### config.mk
export PLATFORM = asap7
export DESIGN_NAME = multi_lane_step_counter
export DESIGN_NICKNAME = d
export VERILOG_FILES = /design/src/rtl/multi_lane_step_counter_pkg.sv /design/src/rtl/multi_lane_step_counter_lane.sv /design/src/rtl/multi_lane_step_counter.sv
export SDC_FILE = /design/constraint.sdc
export NUM_CORES = 1
export LEC_CHECK = 0
export ABC_AREA = 1
export BUFFER_PORTS_ARGS = -buffer_cell BUFx2_ASAP7_75t_R
export CORE_UTILIZATION = 40
export CORNER = BC
export CTS_BUF_LIST = BUFx16f_ASAP7_75t_R
export CTS_CLUSTER_SIZE = 30
export DETAILED_ROUTE_END_ITERATION = 7
export GPL_TIMING_DRIVEN = 0
export PLACE_DENSITY = 0.67
export SLEW_MARGIN = 20
export SYNTH_ARGS = -nofsm -noshare
export SYNTH_HDL_FRONTEND = slang
export SYNTH_HIERARCHICAL = 1
export SYNTH_MINIMUM_KEEP_SIZE = 0
export SYNTH_SLANG_ARGS = --single-unit
### constraint.sdc
# times in ps, capacitances in fF
create_clock -name clk -period 400 [get_ports clk]
set_input_delay 40 -clock clk [delete_from_list [all_inputs] [get_ports clk]]
set_output_delay 40 -clock clk [all_outputs]
set_load 1 [all_outputs]
### src/rtl/multi_lane_step_counter_pkg.sv
// Shared types and helpers for the multi-lane step counter.
package counter_pkg;

    typedef enum logic {
        DIR_DN = 1'b0,
        DIR_UP = 1'b1
    } dir_e;

    typedef enum logic {
        WRAP = 1'b0,
        SAT  = 1'b1
    } bound_mode_e;

    function automatic logic in_range(input int val, input int lo, input int hi);
        return (val >= lo) && (val <= hi);
    endfunction

endpackage

### src/rtl/multi_lane_step_counter_lane.sv
// One signed up/down step counter lane: load > step > hold, wrap/saturate, INV skip.
module step_counter_lane
    import counter_pkg::*;
#(
    parameter int WIDTH   = 10,
    parameter int RST_VAL = -50,
    parameter int STEP_UP = 5,
    parameter int STEP_DN = 9,
    parameter int MIN_VAL = -230,
    parameter int MAX_VAL = 235,
    parameter int INV_VAL = -11
) (
    input  logic                    clk,
    input  logic                    rst_n,
    input  logic                    en_i,
    input  logic                    dir_i,
    input  bound_mode_e             mode_i,
    input  logic                    load_i,
    input  logic signed [WIDTH-1:0] load_val_i,
    output logic signed [WIDTH-1:0] cnt_o,
    output logic                    bound_evt_o,
    output logic                    load_err_o
);

    // Two guard bits keep cnt +/- step free of intermediate overflow.
    localparam int EW = WIDTH + 2;
    localparam logic signed [EW-1:0] MAX_E   = EW'(MAX_VAL);
    localparam logic signed [EW-1:0] MIN_E   = EW'(MIN_VAL);
    localparam logic signed [EW-1:0] INV_E   = EW'(INV_VAL);
    localparam logic signed [EW-1:0] UP_E    = EW'(STEP_UP);
    localparam logic signed [EW-1:0] DN_E    = EW'(STEP_DN);
    localparam logic signed [EW-1:0] RANGE_E = EW'(MAX_VAL - MIN_VAL + 1);
    localparam logic signed [WIDTH-1:0] RST_W = WIDTH'(RST_VAL);
    localparam logic signed [WIDTH-1:0] INV_W = WIDTH'(INV_VAL);

    logic signed [WIDTH-1:0] cnt_q, cnt_d;
    logic                    bevt_q, bevt_d;
    logic                    lerr_q, lerr_d;
    logic signed [EW-1:0]    cnt_ext;
    logic signed [EW-1:0]    cand;
    logic signed [EW-1:0]    bounded;
    dir_e                    dir;

    assign cnt_ext = {{2{cnt_q[WIDTH-1]}}, cnt_q};
    assign dir     = dir_e'(dir_i);

    always_comb begin
        cnt_d   = cnt_q;
        bevt_d  = 1'b0;
        lerr_d  = 1'b0;
        cand    = (dir == DIR_UP) ? cnt_ext + UP_E : cnt_ext - DN_E;
        bounded = cand;

        if (cand > MAX_E) begin
            bounded = (mode_i == SAT) ? MAX_E : cand - RANGE_E;
        end else if (cand < MIN_E) begin
            bounded = (mode_i == SAT) ? MIN_E : cand + RANGE_E;
        end
        // INV skip is checked after bounding so a wrapped result can also skip.
        if (bounded == INV_E) begin
            bounded = (dir == DIR_UP) ? INV_E + UP_E : INV_E - DN_E;
        end

        if (load_i) begin
            if (in_range(int'(load_val_i), MIN_VAL, MAX_VAL) && (load_val_i != INV_W)) begin
                cnt_d = load_val_i;
            end else begin
                lerr_d = 1'b1;
            end
        end else if (en_i) begin
            cnt_d  = bounded[WIDTH-1:0];
            bevt_d = (cand > MAX_E) || (cand < MIN_E);
        end
    end

    always_ff @(posedge clk or negedge rst_n) begin
        if (!rst_n) begin
            cnt_q  <= RST_W;
            bevt_q <= 1'b0;
            lerr_q <= 1'b0;
        end else begin
            cnt_q  <= cnt_d;
            bevt_q <= bevt_d;
            lerr_q <= lerr_d;
        end
    end

    assign cnt_o       = cnt_q;
    assign bound_evt_o = bevt_q;
    assign load_err_o  = lerr_q;

endmodule

### src/rtl/multi_lane_step_counter.sv
// NUM_CH independent step counter lanes sharing one range configuration.
module multi_lane_step_counter
    import counter_pkg::*;
#(
    parameter int NUM_CH  = 2,
    parameter int WIDTH   = 10,
    parameter int RST_VAL = -50,
    parameter int STEP_UP = 5,
    parameter int STEP_DN = 9,
    parameter int MIN_VAL = -230,
    parameter int MAX_VAL = 235,
    parameter int INV_VAL = -11
) (
    input  logic                    clk,
    input  logic                    rst_n,
    input  logic [NUM_CH-1:0]       en,
    input  logic [NUM_CH-1:0]       dir,
    input  logic                    sat_mode,
    input  logic [NUM_CH-1:0]       load,
    input  logic [NUM_CH*WIDTH-1:0] load_val,
    output logic [NUM_CH*WIDTH-1:0] cnt,
    output logic [NUM_CH-1:0]       bound_evt,
    output logic [NUM_CH-1:0]       load_err
);

    localparam int LIM_HI = (2 ** (WIDTH - 1)) - 1;
    localparam int LIM_LO = -(2 ** (WIDTH - 1));

    if (!(MIN_VAL < RST_VAL && RST_VAL < MAX_VAL)) begin : g_chk_rst
        $error("RST_VAL must lie strictly between MIN_VAL and MAX_VAL");
    end
    if (INV_VAL == RST_VAL || INV_VAL == MIN_VAL || INV_VAL == MAX_VAL) begin : g_chk_inv
        $error("INV_VAL must differ from RST_VAL, MIN_VAL and MAX_VAL");
    end
    if (INV_VAL - STEP_DN < MIN_VAL || INV_VAL + STEP_UP > MAX_VAL) begin : g_chk_skip
        $error("stepping past INV_VAL must stay inside MIN_VAL..MAX_VAL");
    end
    if (!in_range(STEP_UP, 1, MAX_VAL - MIN_VAL) || !in_range(STEP_DN, 1, MAX_VAL - MIN_VAL)) begin : g_chk_step
        $error("STEP_UP and STEP_DN must lie in 1..(MAX_VAL-MIN_VAL)");
    end
    if (!in_range(RST_VAL, LIM_LO, LIM_HI) || !in_range(MIN_VAL, LIM_LO, LIM_HI) ||
        !in_range(MAX_VAL, LIM_LO, LIM_HI) || !in_range(INV_VAL, LIM_LO, LIM_HI)) begin : g_chk_width
        $error("counter values must fit in WIDTH signed bits");
    end

    bound_mode_e mode;
    assign mode = sat_mode ? SAT : WRAP;

    for (genvar i = 0; i < NUM_CH; i++) begin : g_lane
        step_counter_lane #(
            .WIDTH   (WIDTH),
            .RST_VAL (RST_VAL),
            .STEP_UP (STEP_UP),
            .STEP_DN (STEP_DN),
            .MIN_VAL (MIN_VAL),
            .MAX_VAL (MAX_VAL),
            .INV_VAL (INV_VAL)
        ) u_lane (
            .clk         (clk),
            .rst_n       (rst_n),
            .en_i        (en[i]),
            .dir_i       (dir[i]),
            .mode_i      (mode),
            .load_i      (load[i]),
            .load_val_i  (load_val[i*WIDTH +: WIDTH]),
            .cnt_o       (cnt[i*WIDTH +: WIDTH]),
            .bound_evt_o (bound_evt[i]),
            .load_err_o  (load_err[i])
        );
    end

endmodule

# --- Word level (Yosys, flattened, before mapping) ---
# Index checks and enable logic that the tools add are counted.
word_totals:
  elab_cells: 67
  input_bits: 29
  reg_bits: 24
classes:
  n_addsub: 8
  muxes: 29
  n_eq_ne: 6
  n_lt_le_gt_ge: 8
  n_reduce_logical: 10
ops:
  columns: ["cell", "n"]
  rows:
  - ["12-bit two-way mux", 10]
  - ["10-bit two-way mux", 8]
  - ["12-bit by 10-bit adder with 12-bit output, second input constant", 2]
  - ["12-bit by 5-bit == test with 1-bit output, second input constant", 2]
  - ["12-bit by 9-bit greater-than comparator with 1-bit output, second input constant", 2]
  - ["12-bit by 9-bit less-than comparator with 1-bit output, second input constant", 2]
  - ["12-bit by 10-bit subtractor with 12-bit output, second input constant", 2]
  - ["10-bit by 4-bit adder with 11-bit output, second input constant", 2]
  - ["10-bit by 5-bit subtractor with 11-bit output, second input constant", 2]
  - ["10-bit by 9-bit >= comparator with 1-bit output, second input constant", 2]
  - ["10-bit by 9-bit <= comparator with 1-bit output, second input constant", 2]
  - ["10-bit by 5-bit != test with 1-bit output, second input constant", 2]
  - ["5-bit two-way mux", 2]
  - ["1-bit two-way mux", 9]
  - ["1-bit logical AND", 4]
  - ["2-bit by 1-bit != test with 1-bit output, second input constant", 2]
  - ["2-bit AND reduction", 2]
  - ["2-bit nonzero test", 2]
  - ["1-bit logical OR", 2]

# --- Depth between registers and ports, before layout ---
# Gate-level depths: netlist of the first run.
logic_depth:
  depth_word: 10
  depth_mapped: 21
  mapped_depth_nobuf: 19

# --- Hierarchy ---
# The synthesis of the first run kept the hierarchy.
modules_own_cells:
  columns: ["mod", "instances", "cells_each", "seq_area_each_um2", "area_per_inst_um2"]
  rows:
  - ["step_counter_lane", 2, 289, 4.549, 32.557]

# --- Worst setup path before layout of the first run ---
# Ideal clock, no wire load.
synth_path:
  path_type: "input-to-reg"
  from: "in dir[0]"
  to: "reg g_lane[0].u_lane.cnt_q[0]"
  arrival_time_ps: 392.4
  setup_slack_ps: -7.0
  path_stages: 20
  path_cell_list: "BUFx6f -> BUFx6f -> XNOR2x2 -> NOR2x1 -> NAND2x1 -> OAI21x1 -> AO32x1 -> FAx1 -> INVx1 -> NAND2x1 -> OAI21x1 -> NAND2x2 -> NAND2x1 -> NAND2x1 -> NAND2x2 -> INVx3 -> NAND3x1 -> NOR2x2 -> NOR2x1 -> OA21x2"
synth_between:
  elab_chain_cells: 9
  elab_cells_between_ends: 13
  cone_classes: "2 x add/sub; 2 x order compare; 1 x eq/ne; 8 x mux"
synth_lines:
  columns: ["item", "line", "rtl"]
  rows:
  - ["from (decl)", "multi_lane_step_counter.sv:17", "input logic [NUM_CH-1:0] dir,"]
  - ["12-bit two-way mux *", "multi_lane_step_counter_lane.sv:51", "cand = (dir == DIR_UP) ? cnt_ext + UP_E : cnt_ext - DN_E;"]
  - ["12-bit by 10-bit adder with 12-bit output", "multi_lane_step_counter_lane.sv:57", "bounded = (mode_i == SAT) ? MIN_E : cand + RANGE_E;"]
  - ["12-bit two-way mux", "multi_lane_step_counter_lane.sv:57", null]
  - ["12-bit two-way mux", "multi_lane_step_counter_lane.sv:56", "end else if (cand < MIN_E) begin"]
  - ["12-bit two-way mux *", "multi_lane_step_counter_lane.sv:54", "if (cand > MAX_E) begin"]
  - ["12-bit by 5-bit == test with 1-bit output", "multi_lane_step_counter_lane.sv:60", "if (bounded == INV_E) begin"]
  - ["10-bit two-way mux *", "multi_lane_step_counter_lane.sv:60", null]
  - ["10-bit two-way mux *", "multi_lane_step_counter_lane.sv:70", "end else if (en_i) begin"]
  - ["10-bit two-way mux *", "multi_lane_step_counter_lane.sv:64", "if (load_i) begin"]
  - ["to (signal assigned)", "multi_lane_step_counter_lane.sv:82", "cnt_q <= cnt_d;"]
  - ["to (decl)", "multi_lane_step_counter_lane.sv:36", "logic signed [WIDTH-1:0] cnt_q, cnt_d;"]
# Mark *: on every way between the ends. The rest lies on a longest branch, timed or not. The select of a mux whose other input is x is not followed.
# A chain may end at the register's enable or synchronous reset.

# --- Worst setup path after layout of the first run ---
# Ends and elaborated chain as after synthesis.

==> impl_metrics.json, run 1 <==
{
  "antenna_cells": 0,
  "fmax_ghz": 2.60,
  "cp-start-kind": "input pin",
  "criticalPathCategory": "input pin to flop",
  "vias_per_cell": 6.44,
  "cts_sinks": 24,
  "start_util": 0.413,
  "hold_violations": 0,
  "drive_above_1_share": 0.281,
  "drt.antenna.violating_nets": 0,
  "final_common_cell": "NAND2x1",
  "htree_num_levels": 1,
  "finClkSkew_ps": 1.54,
  "rsz0062_at_grt": "true",
  "dr_wl_m4_um": 89,
  "area_growth_pct": 16.8,
  "fillers": 816,
  "io_buffers": 50,
  "netlist_top_cells_area": "OAI21x1, DFFASRHQNx1, NAND2x1",
  "maxCapViolations": 0,
  "drt-wirelength-per-cell_um": 1.75,
  "route.layer.m2.wl_um": 567,
  "drt_iter0_drc": 51,
  "gp_congestion": 0.571,
  "overflow": 0,
  "yosysTopAreaCellShare": 0.143,
  "cts_tree": "done",
  "avgSynthCellArea_um2": 0.113,
  "ys_ff_latch": 24,
  "synth_area_leader_cell": "OAI21x1",
  "cts_inserted_buffers": 3,
  "clock-root-buffer": "BUFx16f",
  "worstPathArrival_ps": 400,
  "finalCritPeriodShare": 0.963,
  "dr.pass1.iters": 3,
  "final_nets": 711,
  "io_pins": 53,
  "layout.area.seq_um2": 9.10,
  "setup_tns_ps": 0,
  "fp.dieArea_um2": 218,
  "cts.path.max_buffers": 2,
  "synthCells": 578,
  "design.core.area_um2": 158,
  "status": "finished, final reports clean",
  "instances_no_fill": 769,
  "die_h_um": 14.8,
  "crit_required_ps": 415,
  "yosysWarnings": 34,
  "setup_viol": 0,
  "mostFrequentLayoutCells": "NAND2x1, INVx1, OAI21x1",
  "endpoint_kind": "flop",
  "path_max_fanout": 10,
  "ys_seq_area_frac": 0.140,
  "fin_crit_ps": 385,
  "maxSlewViolCount": 0,
  "hpwl_mm": 1.15,
  "slew_headroom": 0.703,
  "rrSetupSlack_ps": 19,
  "num_vias": 4955,
  "drc": 0,
  "multi_input_area_um2": 50.0,
  "rows": 46,
  "tightest_slew_ps": 95.0,
  "dieWidth_um": 14.8,
  "syn_area_um2": 65.1,
  "hp-class": "input pin to flop",
  "wl_mm": 1.34,
  "grt_pass1_vias": 4680,
  "track_usage": 0.0775,
  "grt_max_degree": 25,
  "wl_m3_um": 660,
  "clkTransAtPathRegs_ps": 9,
  "grt_pass1_wl_mm": 2.22,
  "place_inst": 742,
  "ys_types": 31,
  "clk_latency_ps": 29
}
## area by class of cell
| type | count | share of cell area |
|---|---|---|
| plain buffers | 18 | 0.0291 |
| clock buffers | 3 | 0.0127 |
| clock inverters | 1 | 0.000959 |
| inverters | 92 | 0.0541 |
| multi-input cells | 442 | 0.658 |
| flip-flops and latches | 24 | 0.120 |
| well taps | 92 | 0.0353 |
| tie cells | 24 | 0.0138 |
| repair buffers | 73 | 0.0767 |
## critical path, stage by stage
cell and delay [ps]:
BUFx2 18, BUFx6f 18, BUFx12f 15, XNOR2x2 28, NOR2x1 13, NAND2x1 10
OAI21x1 16, AO32x1 26, FAx1 40, BUFx3 21, NOR2x1 10, AOI21x1 19
BUFx6f 22, AOI21x1 9, AOI21x1 16, NOR2x1 14, NAND2x1 18, NOR2x2 16
NOR2x1 10, OA21x2 17
## final timing paths
check	endpoint	start	cells past startpoint
worst min register to register	g_lane[0].u_lane/cnt_o[8]$_DFFE_PN1P_	g_lane[0].u_lane/cnt_o[8]$_DFFE_PN1P_	1
worst min-delay path	g_lane[0].u_lane/bound_evt_o$_DFF_PN0_	en[0]	2
max in group asynchronous	g_lane[0].u_lane/cnt_o[2]$_DFFE_PN1P_	rst_n	1
min in group asynchronous	g_lane[1].u_lane/load_err_o$_DFF_PN0_	rst_n	1
worst max register to register	g_lane[0].u_lane/cnt_o[0]$_DFFE_PN0P_	g_lane[0].u_lane/cnt_o[1]$_DFFE_PN1P_	17
worst max-delay path	g_lane[0].u_lane/cnt_o[0]$_DFFE_PN0P_	dir[0]	20
## cell families (layout without fill, tap and decap cells)
logic type      after synthesis  after routing  synth area share
buf+inv                     110            187            0.0918
other cells                   2             24           0.00134
flops                        24             24             0.140
xor+xnor                     48             48             0.119
simple gates                212            212             0.325
fa+ha+maj                     4              4            0.0125
compound gates              178            178             0.311
## repair_timing
action	CTS	global route
endpoints found under the setup margin	16	12
pin swaps	8	7
gates cloned	0	0
gates resized for setup	0	5
setup buffers	13	10
hold buffers	0	0
## routing by layer
| metal | global-route usage | share of wire | vias to the layer above |
|---|---|---|---|
| M7 | 0 | 0 | - |
| M6 | 0 | 0 | 0 |
| M5 | 0.0131 | 0.020 | 0 |
| M4 | 0.0107 | 0.066 | 33 |
| M3 | 0.156 | 0.49 | 196 |
| M2 | 0.193 | 0.42 | 2703 |
| M1 | - | - | 2023 |
## flip-flops by register name (all words and copies together), names as in the netlist
register and flops:
g_lane.u_lane/bound_evt_o 2, g_lane.u_lane/load_err_o 2, g_lane.u_lane/cnt_o 20
## cells in the mapped netlist (all sizes together)
cell type,count
AND2,8
AND3,10
AO21,18
AO22,8
AO32,4
AOI21,48
AOI211,2
BUF,18
DFFASRHQN,24
FA,4
INV,92
NAND2,94
NAND3,18
NOR2,66
NOR3,8
OA21,16
OA211,2
OAI21,80
OR2,6
OR4,2
TIEHI,2
XNOR2,8
XOR2,40
## through the flow
stage | util | hold WS, ps | instance area (um2) | worst slack, ps
2_1_floorplan | - | 14.2 | 66.3 | -5.04
3_3_place_gp | 0.461 | 45.6 | 72.6 | -61.4
3_5_place_dp | 0.461 | 45.9 | 72.6 | -63.7
4_1_cts | 0.476 | 22.4 | 75.0 | 5.79
5_1_grt | 0.482 | 22.8 | 76.0 | -0.910
6_report | 0.482 | 23.0 | 76.0 | 14.8
Power of run 1 is left out: the tool's default activity adds up to more than one toggle a clock period on the data nets, which glitch-free logic cannot reach.
==> inputs of run 2 (changes only) <==
--- a/config.mk
+++ b/config.mk
@@ -7,6 +7,8 @@
 export LEC_CHECK = 0
 export ABC_AREA = 1
 export BUFFER_PORTS_ARGS = -buffer_cell BUFx2_ASAP7_75t_R
+export CAP_MARGIN = 20
+export CORE_ASPECT_RATIO = 1.25
 export CORE_UTILIZATION = 40
 export CORNER = BC
 export CTS_BUF_LIST = BUFx16f_ASAP7_75t_R
@@ -20,3 +22,4 @@
 export SYNTH_HIERARCHICAL = 1
 export SYNTH_MINIMUM_KEEP_SIZE = 0
 export SYNTH_SLANG_ARGS = --single-unit
+export TNS_END_PERCENT = 5
==> run 2 against run 1 <==
Flip-flop and latch count is the same. Sequential share of layout area shrank 0.11 points. Cell count grew 1.8%. Critical path depth is the same.
==> impl_metrics.json, run 2 (same netlist as run 1, synthesis figures left out) <==
{
  "final_common_cell": "NAND2x1",
  "path_max_fanout": 10,
  "criticalPathCategory": "input pin to flop",
  "grt_pass1_vias": 4852,
  "worstPathArrival_ps": 406,
  "maxSlewViolCount": 0,
  "rsz0062_at_grt": "true",
  "dr_wl_m4_um": 89,
  "cts_inserted_buffers": 3,
  "critPathTopFamily": "buffers and inverters",
  "final_nets": 713,
  "dieWidth_um": 13.4,
  "fp.dieArea_um2": 218,
  "num_vias": 5035,
  "hold_buffers": 0,
  "maxCapViolations": 0,
  "wl_m3_um": 757,
  "finClkSkew_ps": 1.71,
  "drt.antenna.violating_nets": 0,
  "hold_violations": 0,
  "cts_sinks": 24,
  "design.core.area_um2": 159,
  "fmax_ghz": 2.56,
  "die_h_um": 16.3,
  "multi_input_area_um2": 50.2,
  "endpoint_kind": "flop",
  "crit_path_max_incr_delay_ps": 49,
  "mostFrequentLayoutCells": "NAND2x1, INVx1, OAI21x1",
  "cp_cell_sequence": "BUFx2, BUFx6f, BUFx12f, XNOR2x2, NOR2x1, NAND2x1, OAI21x1, AO32x1, FAx1, BUFx3, NOR2x1, AOI21x1, BUFx6f, AOI21x1, AOI21x1, NOR2x1, NAND2x1, NOR2x2, NOR2x1, OA21x2",
  "status": "finished, final reports clean",
  "drt_iter0_drc": 52,
  "rows": 52,
  "dr.pass1.iters": 4,
  "drc": 0,
  "wl_mm": 1.37,
  "slowest_stage": "FAx1",
  "setup_viol": 0,
  "crit_buf_inv": 5,
  "grt_max_degree": 25,
  "antenna_cells": 0,
  "highest_layer": "M5",
  "io_buffers": 50,
  "fin_ws_ps": 9.97,
  "htree_num_levels": 1,
  "grt_pass1_wl_mm": 2.27,
  "hpwl_mm": 1.17,
  "clock-root-buffer": "BUFx16f",
  "hp-class": "input pin to async pin",
  "gp_congestion": 0.580,
  "overflow": 0,
  "final_core_util": 0.482,
  "clkTransAtPathRegs_ps": 10,
  "tightest_slew_ps": 100,
  "finalCritPeriodShare": 0.975,
  "io_pins": 53,
  "crit_required_ps": 416,
  "cts_tree": "done",
  "cp-start-kind": "input pin",
  "fin_crit_ps": 390,
  "layout.area.seq_um2": 9.10,
  "area_growth_pct": 17.9,
  "pre_cts_slack_ps": -67.0,
  "track_usage": 0.0786,
  "fillers": 862,
  "crit_top_cell": "NOR2x1",
  "drt-wirelength-per-cell_um": 1.75,
  "drive_above_1_share": 0.286,
  "cts.path.max_buffers": 2,
  "route.layer.m2.wl_um": 499,
  "slew_headroom": 0.688,
  "largest_reg_flops": 20,
  "clk_latency_ps": 30,
  "start_util": 0.409,
  "vias_per_cell": 6.43
}
[run 2: per-stage QoR]
stage          cells  instance area [um2]  hold WS [ps]  TNS [ps]
2_1_floorplan    600                 66.3          14.2     -16.2
3_3_place_gp     754                 73.0          44.7      -762
3_5_place_dp     754                 73.0          45.6      -844
4_1_cts          766                 74.8          21.3     -21.7
5_1_grt          783                 76.7          20.6     -1.03
6_report         783                 76.7          21.1         0
[run 2: path summary, 6_finish.rpt]
check,start,to,slack (ps),cells past startpoint
max in group asynchronous,rst_n,g_lane[0].u_lane/cnt_o[7]$_DFFE_PN1P_,328,1
worst min-delay path,rst_n,g_lane[1].u_lane/load_err_o$_DFF_PN0_,21,1
worst min register to register,g_lane[0].u_lane/cnt_o[8]$_DFFE_PN1P_,g_lane[0].u_lane/cnt_o[8]$_DFFE_PN1P_,46,1
min in group clk,en[1],g_lane[1].u_lane/bound_evt_o$_DFF_PN0_,22,2
worst max-delay path,dir[1],g_lane[1].u_lane/cnt_o[0]$_DFFE_PN0P_,10,20
worst max register to register,g_lane[1].u_lane/cnt_o[1]$_DFFE_PN1P_,g_lane[1].u_lane/cnt_o[0]$_DFFE_PN0P_,13,16
[run 2: routing by layer]
| layer | GRT usage | up-vias |
|---|---|---|
| M1 | - | 2027 |
| M2 | 0.169 | 2765 |
| M4 | 0.0117 | 36 |
| M5 | 0.0152 | 0 |
| M7 | 0 | - |
| M6 | 0 | 0 |
| M3 | 0.180 | 207 |
[run 2: timing repair]
action / CTS / global route
setup buffers: 8 / 17
setup endpoints to repair: 16 / 12
resized for setup: 0 / 8
hold endpoints to repair: 0 / 0
pin swaps: 7 / 10
[run 2: area by class of cell]
| type | instances | share of cell area |
|---|---|---|
| Buffer | 18 | 0.0289 |
| Clock buffer | 3 | 0.0125 |
| Clock inverter | 1 | 0.000950 |
| Inverter | 92 | 0.0536 |
| Multi-Input combinational cell | 442 | 0.654 |
| Sequential cell | 24 | 0.119 |
| Tap cell | 104 | 0.0395 |
| Tie cell | 24 | 0.0137 |
| Timing Repair Buffer | 75 | 0.0783 |
[run 2: worst reg2reg max path, stage by stage (launching register included)]
cell and delay [ps]:
DFFASRHQNx1 56, OAI21x1 29, NOR2x2 21, OAI21x1 16
AO32x1 24, FAx1 49, BUFx3 23, NOR2x1 10
AOI21x1 21, BUFx6f 25, AOI21x1 10, AOI21x1 15
NOR2x1 14, NAND2x1 18, NOR2x2 16, NOR2x1 9
OA21x2 17
Power of run 2 is left out for the same reason.
==> inputs of run 3 (changes only) <==
--- a/config.mk
+++ b/config.mk
@@ -5,8 +5,6 @@
 export SDC_FILE = /design/constraint.sdc
 export NUM_CORES = 1
 export LEC_CHECK = 0
-export ABC_AREA = 1
-export BUFFER_PORTS_ARGS = -buffer_cell BUFx2_ASAP7_75t_R
 export CAP_MARGIN = 20
 export CORE_ASPECT_RATIO = 1.25
 export CORE_UTILIZATION = 40
@@ -14,8 +12,9 @@
 export CTS_BUF_LIST = BUFx16f_ASAP7_75t_R
 export CTS_CLUSTER_SIZE = 30
 export DETAILED_ROUTE_END_ITERATION = 7
+export DONT_BUFFER_PORTS = 1
 export GPL_TIMING_DRIVEN = 0
-export PLACE_DENSITY = 0.67
+export PLACE_DENSITY = 0.64
 export SLEW_MARGIN = 20
 export SYNTH_ARGS = -nofsm -noshare
 export SYNTH_HDL_FRONTEND = slang
==> run 3 against run 2 <==
Critical endpoint is now g_lane[0].u_lane/cnt_o[3]$_DFFE_PN1P_. Sequential share of layout area increased by 1.2 points. Synthesized area decreased by 4.7%. Worst setup slack got worse by 17 ps. Die area decreased by 4.1%. Count of clock-buffer cells in the layout unchanged. The run now ends with negative setup slack unresolved. Highest routed layer unchanged. Synthesized cell count decreased by 8.7%. Global-route usage increased by 1.2 points. First-iteration DRC count increased by 130%.
==> impl_metrics.json, run 3 <==
{
  "grt_pass1_vias": 4975,
  "grt_pass1_wl_mm": 2.48,
  "slowest_stage": "DFFASRHQNx1",
  "largest_reg_flops": 20,
  "fin_crit_ps": 407,
  "maxCapViolations": 0,
  "drc": 0,
  "ys_seq_area_frac": 0.147,
  "rsz0062_at_grt": "true",
  "dr.pass1.iters": 3,
  "startpoint": "g_lane[0].u_lane/cnt_o[1]$_DFFE_PN1P_",
  "slew_headroom": 0.700,
  "final_nets": 614,
  "cp-start-kind": "flop",
  "r2r.worst_path.cells": 16,
  "drt_iter0_drc": 118,
  "setup_viol": 8,
  "syn_area_um2": 62.1,
  "path_max_fanout": 5,
  "htree_num_levels": 1,
  "reg2reg_from": "g_lane[0].u_lane/cnt_o[1]$_DFFE_PN1P_",
  "peakVddDrop_mv": 8.58,
  "avgSynthCellArea_um2": 0.118,
  "vias_per_cell": 7.91,
  "ys_types": 45,
  "finClkSkew_ps": 1.79,
  "switching_share": 0.479,
  "fin_area_um2": 69.6,
  "cts_tree": "done",
  "antenna_cells": 0,
  "setup_tns_ps": -32.0,
  "rows": 51,
  "fillers": 804,
  "overflow": 0,
  "drt.antenna.violating_nets": 0,
  "fmax_ghz": 2.46,
  "criticalPathCategory": "flop to flop",
  "crit_path_end": "g_lane[0].u_lane/cnt_o[3]$_DFFE_PN1P_",
  "cts.path.max_buffers": 2,
  "clock-root-buffer": "BUFx16f",
  "num_vias": 5397,
  "ys_ff_latch": 24,
  "post-synth-top-count-cell": "INVx1",
  "area_growth_pct": 12.2,
  "final_core_util": 0.457,
  "wl_m3_um": 867,
  "hp-class": "input pin to async pin",
  "pre_cts_slack_ps": -58.6,
  "hpwl_mm": 1.24,
  "yosysWarnings": 34,
  "p_int_mw": 0.930,
  "wl_mm": 1.59,
  "fp.dieArea_um2": 209,
  "cts_inserted_buffers": 3,
  "drt-wirelength-per-cell_um": 2.34,
  "route.layer.m2.wl_um": 525,
  "p_clk_frac": 0.060,
  "hold_violations": 0,
  "clk_latency_ps": 30,
  "crit_buf_inv": 3,
  "combPwrFrac": 0.853,
  "tightest_slew_ps": 96.0,
  "power_frac_seq": 0.087,
  "design.core.area_um2": 152,
  "status": "finished with violations",
  "critPathTopFamily": "compound AO/OA/AOI/OAI gates",
  "synth_ff_type": "DFFASRHQNx1",
  "final_common_cell": "INVx1",
  "powerDensity_nw_per_um2": 25600,
  "cts_sinks": 24,
  "die_h_um": 15.9,
  "clkTransAtPathRegs_ps": 10,
  "rrSetupSlack_ps": -7,
  "synth-async-reset-ratio": 1.00,
  "track_usage": 0.0905,
  "dr_wl_m4_um": 123,
  "crit_required_ps": 416,
  "grt_max_degree": 25,
  "io_buffers": 0,
  "leakagePower_nw": 41.1,
  "finalCritPeriodShare": 1.02,
  "synthCells": 528,
  "start_util": 0.407,
  "yosysTopAreaCellShare": 0.147,
  "fin_ws_ps": -7.03,
  "cp_num_cells": 16,
  "crit_path_max_incr_delay_ps": 46,
  "endpoint_kind": "flop",
  "dpl_cell_area_um2": 66.0,
  "r2r_end": "g_lane[0].u_lane/cnt_o[3]$_DFFE_PN1P_",
  "netlist_top_cells_area": "DFFASRHQNx1, OR3x1, OA21x2",
  "power.switching_mw": 0.854,
  "worstPathArrival_ps": 423,
  "gp_congestion": 0.563,
  "synth_area_leader_cell": "DFFASRHQNx1",
  "failed_checks": "negative setup slack",
  "dieWidth_um": 13.1,
  "drive_above_1_share": 0.379,
  "cp_cell_sequence": "BUFx6f, OA211x2, OR3x2, OR4x1, AO21x1, OAI21x1, FAx1, BUFx3, OA31x2, OA31x2, BUFx6f, OA21x2, OA33x2, AOI211x1, AND3x1, OA211x2",
  "synth_commonest_cells": "INVx1, OR3x1, NAND2x1",
  "io_pins": 53,
  "mostFrequentLayoutCells": "INVx1, OR3x1, NAND2x1",
  "maxSlewViolCount": 0
}
[run 3: cell count changes after synthesis, sizes merged, moves of 12 or more]
cell,delta
NAND3,-12
BUF,+24
AOI21,-34
OA21,+20
AO21,+16
AND4,+18
OA211,+16
NOR2,-56
NAND2,-54
AND3,+12
OAI21,-60
INV,-42
OR3,+46
XOR2,-36
[run 3: worst register-to-register path: cells and delay by family (launching register included)]
kind,cells,stage delay [ps]
buffers and inverters,3,56
AOI/OAI and AO/OA,9,185
and+or+nand+nor,3,76
DFF,1,46
adders and majority gates,1,32
[run 3: logic make-up after synthesis]
| family | synth area share |
|---|---|
| AND/OR/NAND/NOR | 0.305 |
| AO/OA/AOI/OAI | 0.374 |
| buffers and inverters | 0.0945 |
| flip-flops | 0.147 |
| XOR/XNOR | 0.0569 |
| adder cells (fa/ha/maj) | 0.0216 |
| other | 0.00141 |
[run 3: what timing repair did]
item,in CTS,in global routing
cloned,0,0
hold buffers,1,0
setup buffers,26,1
gates resized for setup,9,0
setup endpoints to repair,19,10
pin swaps,17,4
hold endpoints to repair,24,0
[run 3: how the worst min path moves through the flow]
stage / endpoint / cells after the start
after floorplan: g_lane[0].u_lane/cnt_o[1]$_DFFE_PN1P_ / 0
after global placement: g_lane[0].u_lane/cnt_o[3]$_DFFE_PN1P_ / 0
after detailed placement: g_lane[0].u_lane/cnt_o[3]$_DFFE_PN1P_ / 0
after CTS: g_lane[1].u_lane/cnt_o[5]$_DFFE_PN0P_ / 3
after global routing: g_lane[1].u_lane/cnt_o[5]$_DFFE_PN0P_ / 3
final: g_lane[0].u_lane/bound_evt_o$_DFF_PN0_ / 1
[run 3: per-stage QoR]
step / std cells / hold WS (ps) / power, mW
floorplan: 550 / 14.2 / 1.44
global route: 682 / 25.3 / 1.84
CTS: 681 / 23.8 / 1.77
finish: 682 / 23.7 / 1.78
detailed placement: 652 / 21.6 / 1.57
global placement: 652 / 22.1 / 1.56
[run 3: routing by layer]
layer  vias up  share of wire  track usage
M7           -              0            0
M6           0              0            0
M5           0          0.048       0.0318
M4          58          0.077       0.0156
M3         365           0.54        0.211
M2        2951           0.33        0.174
M1        2023              -            -
[run 3: final cells by class]
class / count / area (um2) / share of cell area
Buffer: 40 / 3.48 / 0.0500
Clock buffer: 3 / 0.962 / 0.0138
Clock inverter: 1 / 0.0729 / 0.00105
Inverter: 50 / 2.19 / 0.0314
Multi-Input combinational cell: 410 / 47.0 / 0.675
Sequential cell: 24 / 9.10 / 0.131
Tap cell: 102 / 2.97 / 0.0427
Tie cell: 24 / 1.05 / 0.0151
Timing Repair Buffer: 28 / 2.78 / 0.0400
[run 3: power by group through the flow]
stage	Sequential [mW]	Combinational (mW)	Clock [mW]
floorplan	0.153	1.28	0
global placement	0.157	1.40	0
detailed placement	0.158	1.42	0
CTS	0.155	1.51	0.108
global route	0.156	1.57	0.111
finish	0.154	1.52	0.108
Note: power is estimated with default switching activity, not from simulation.
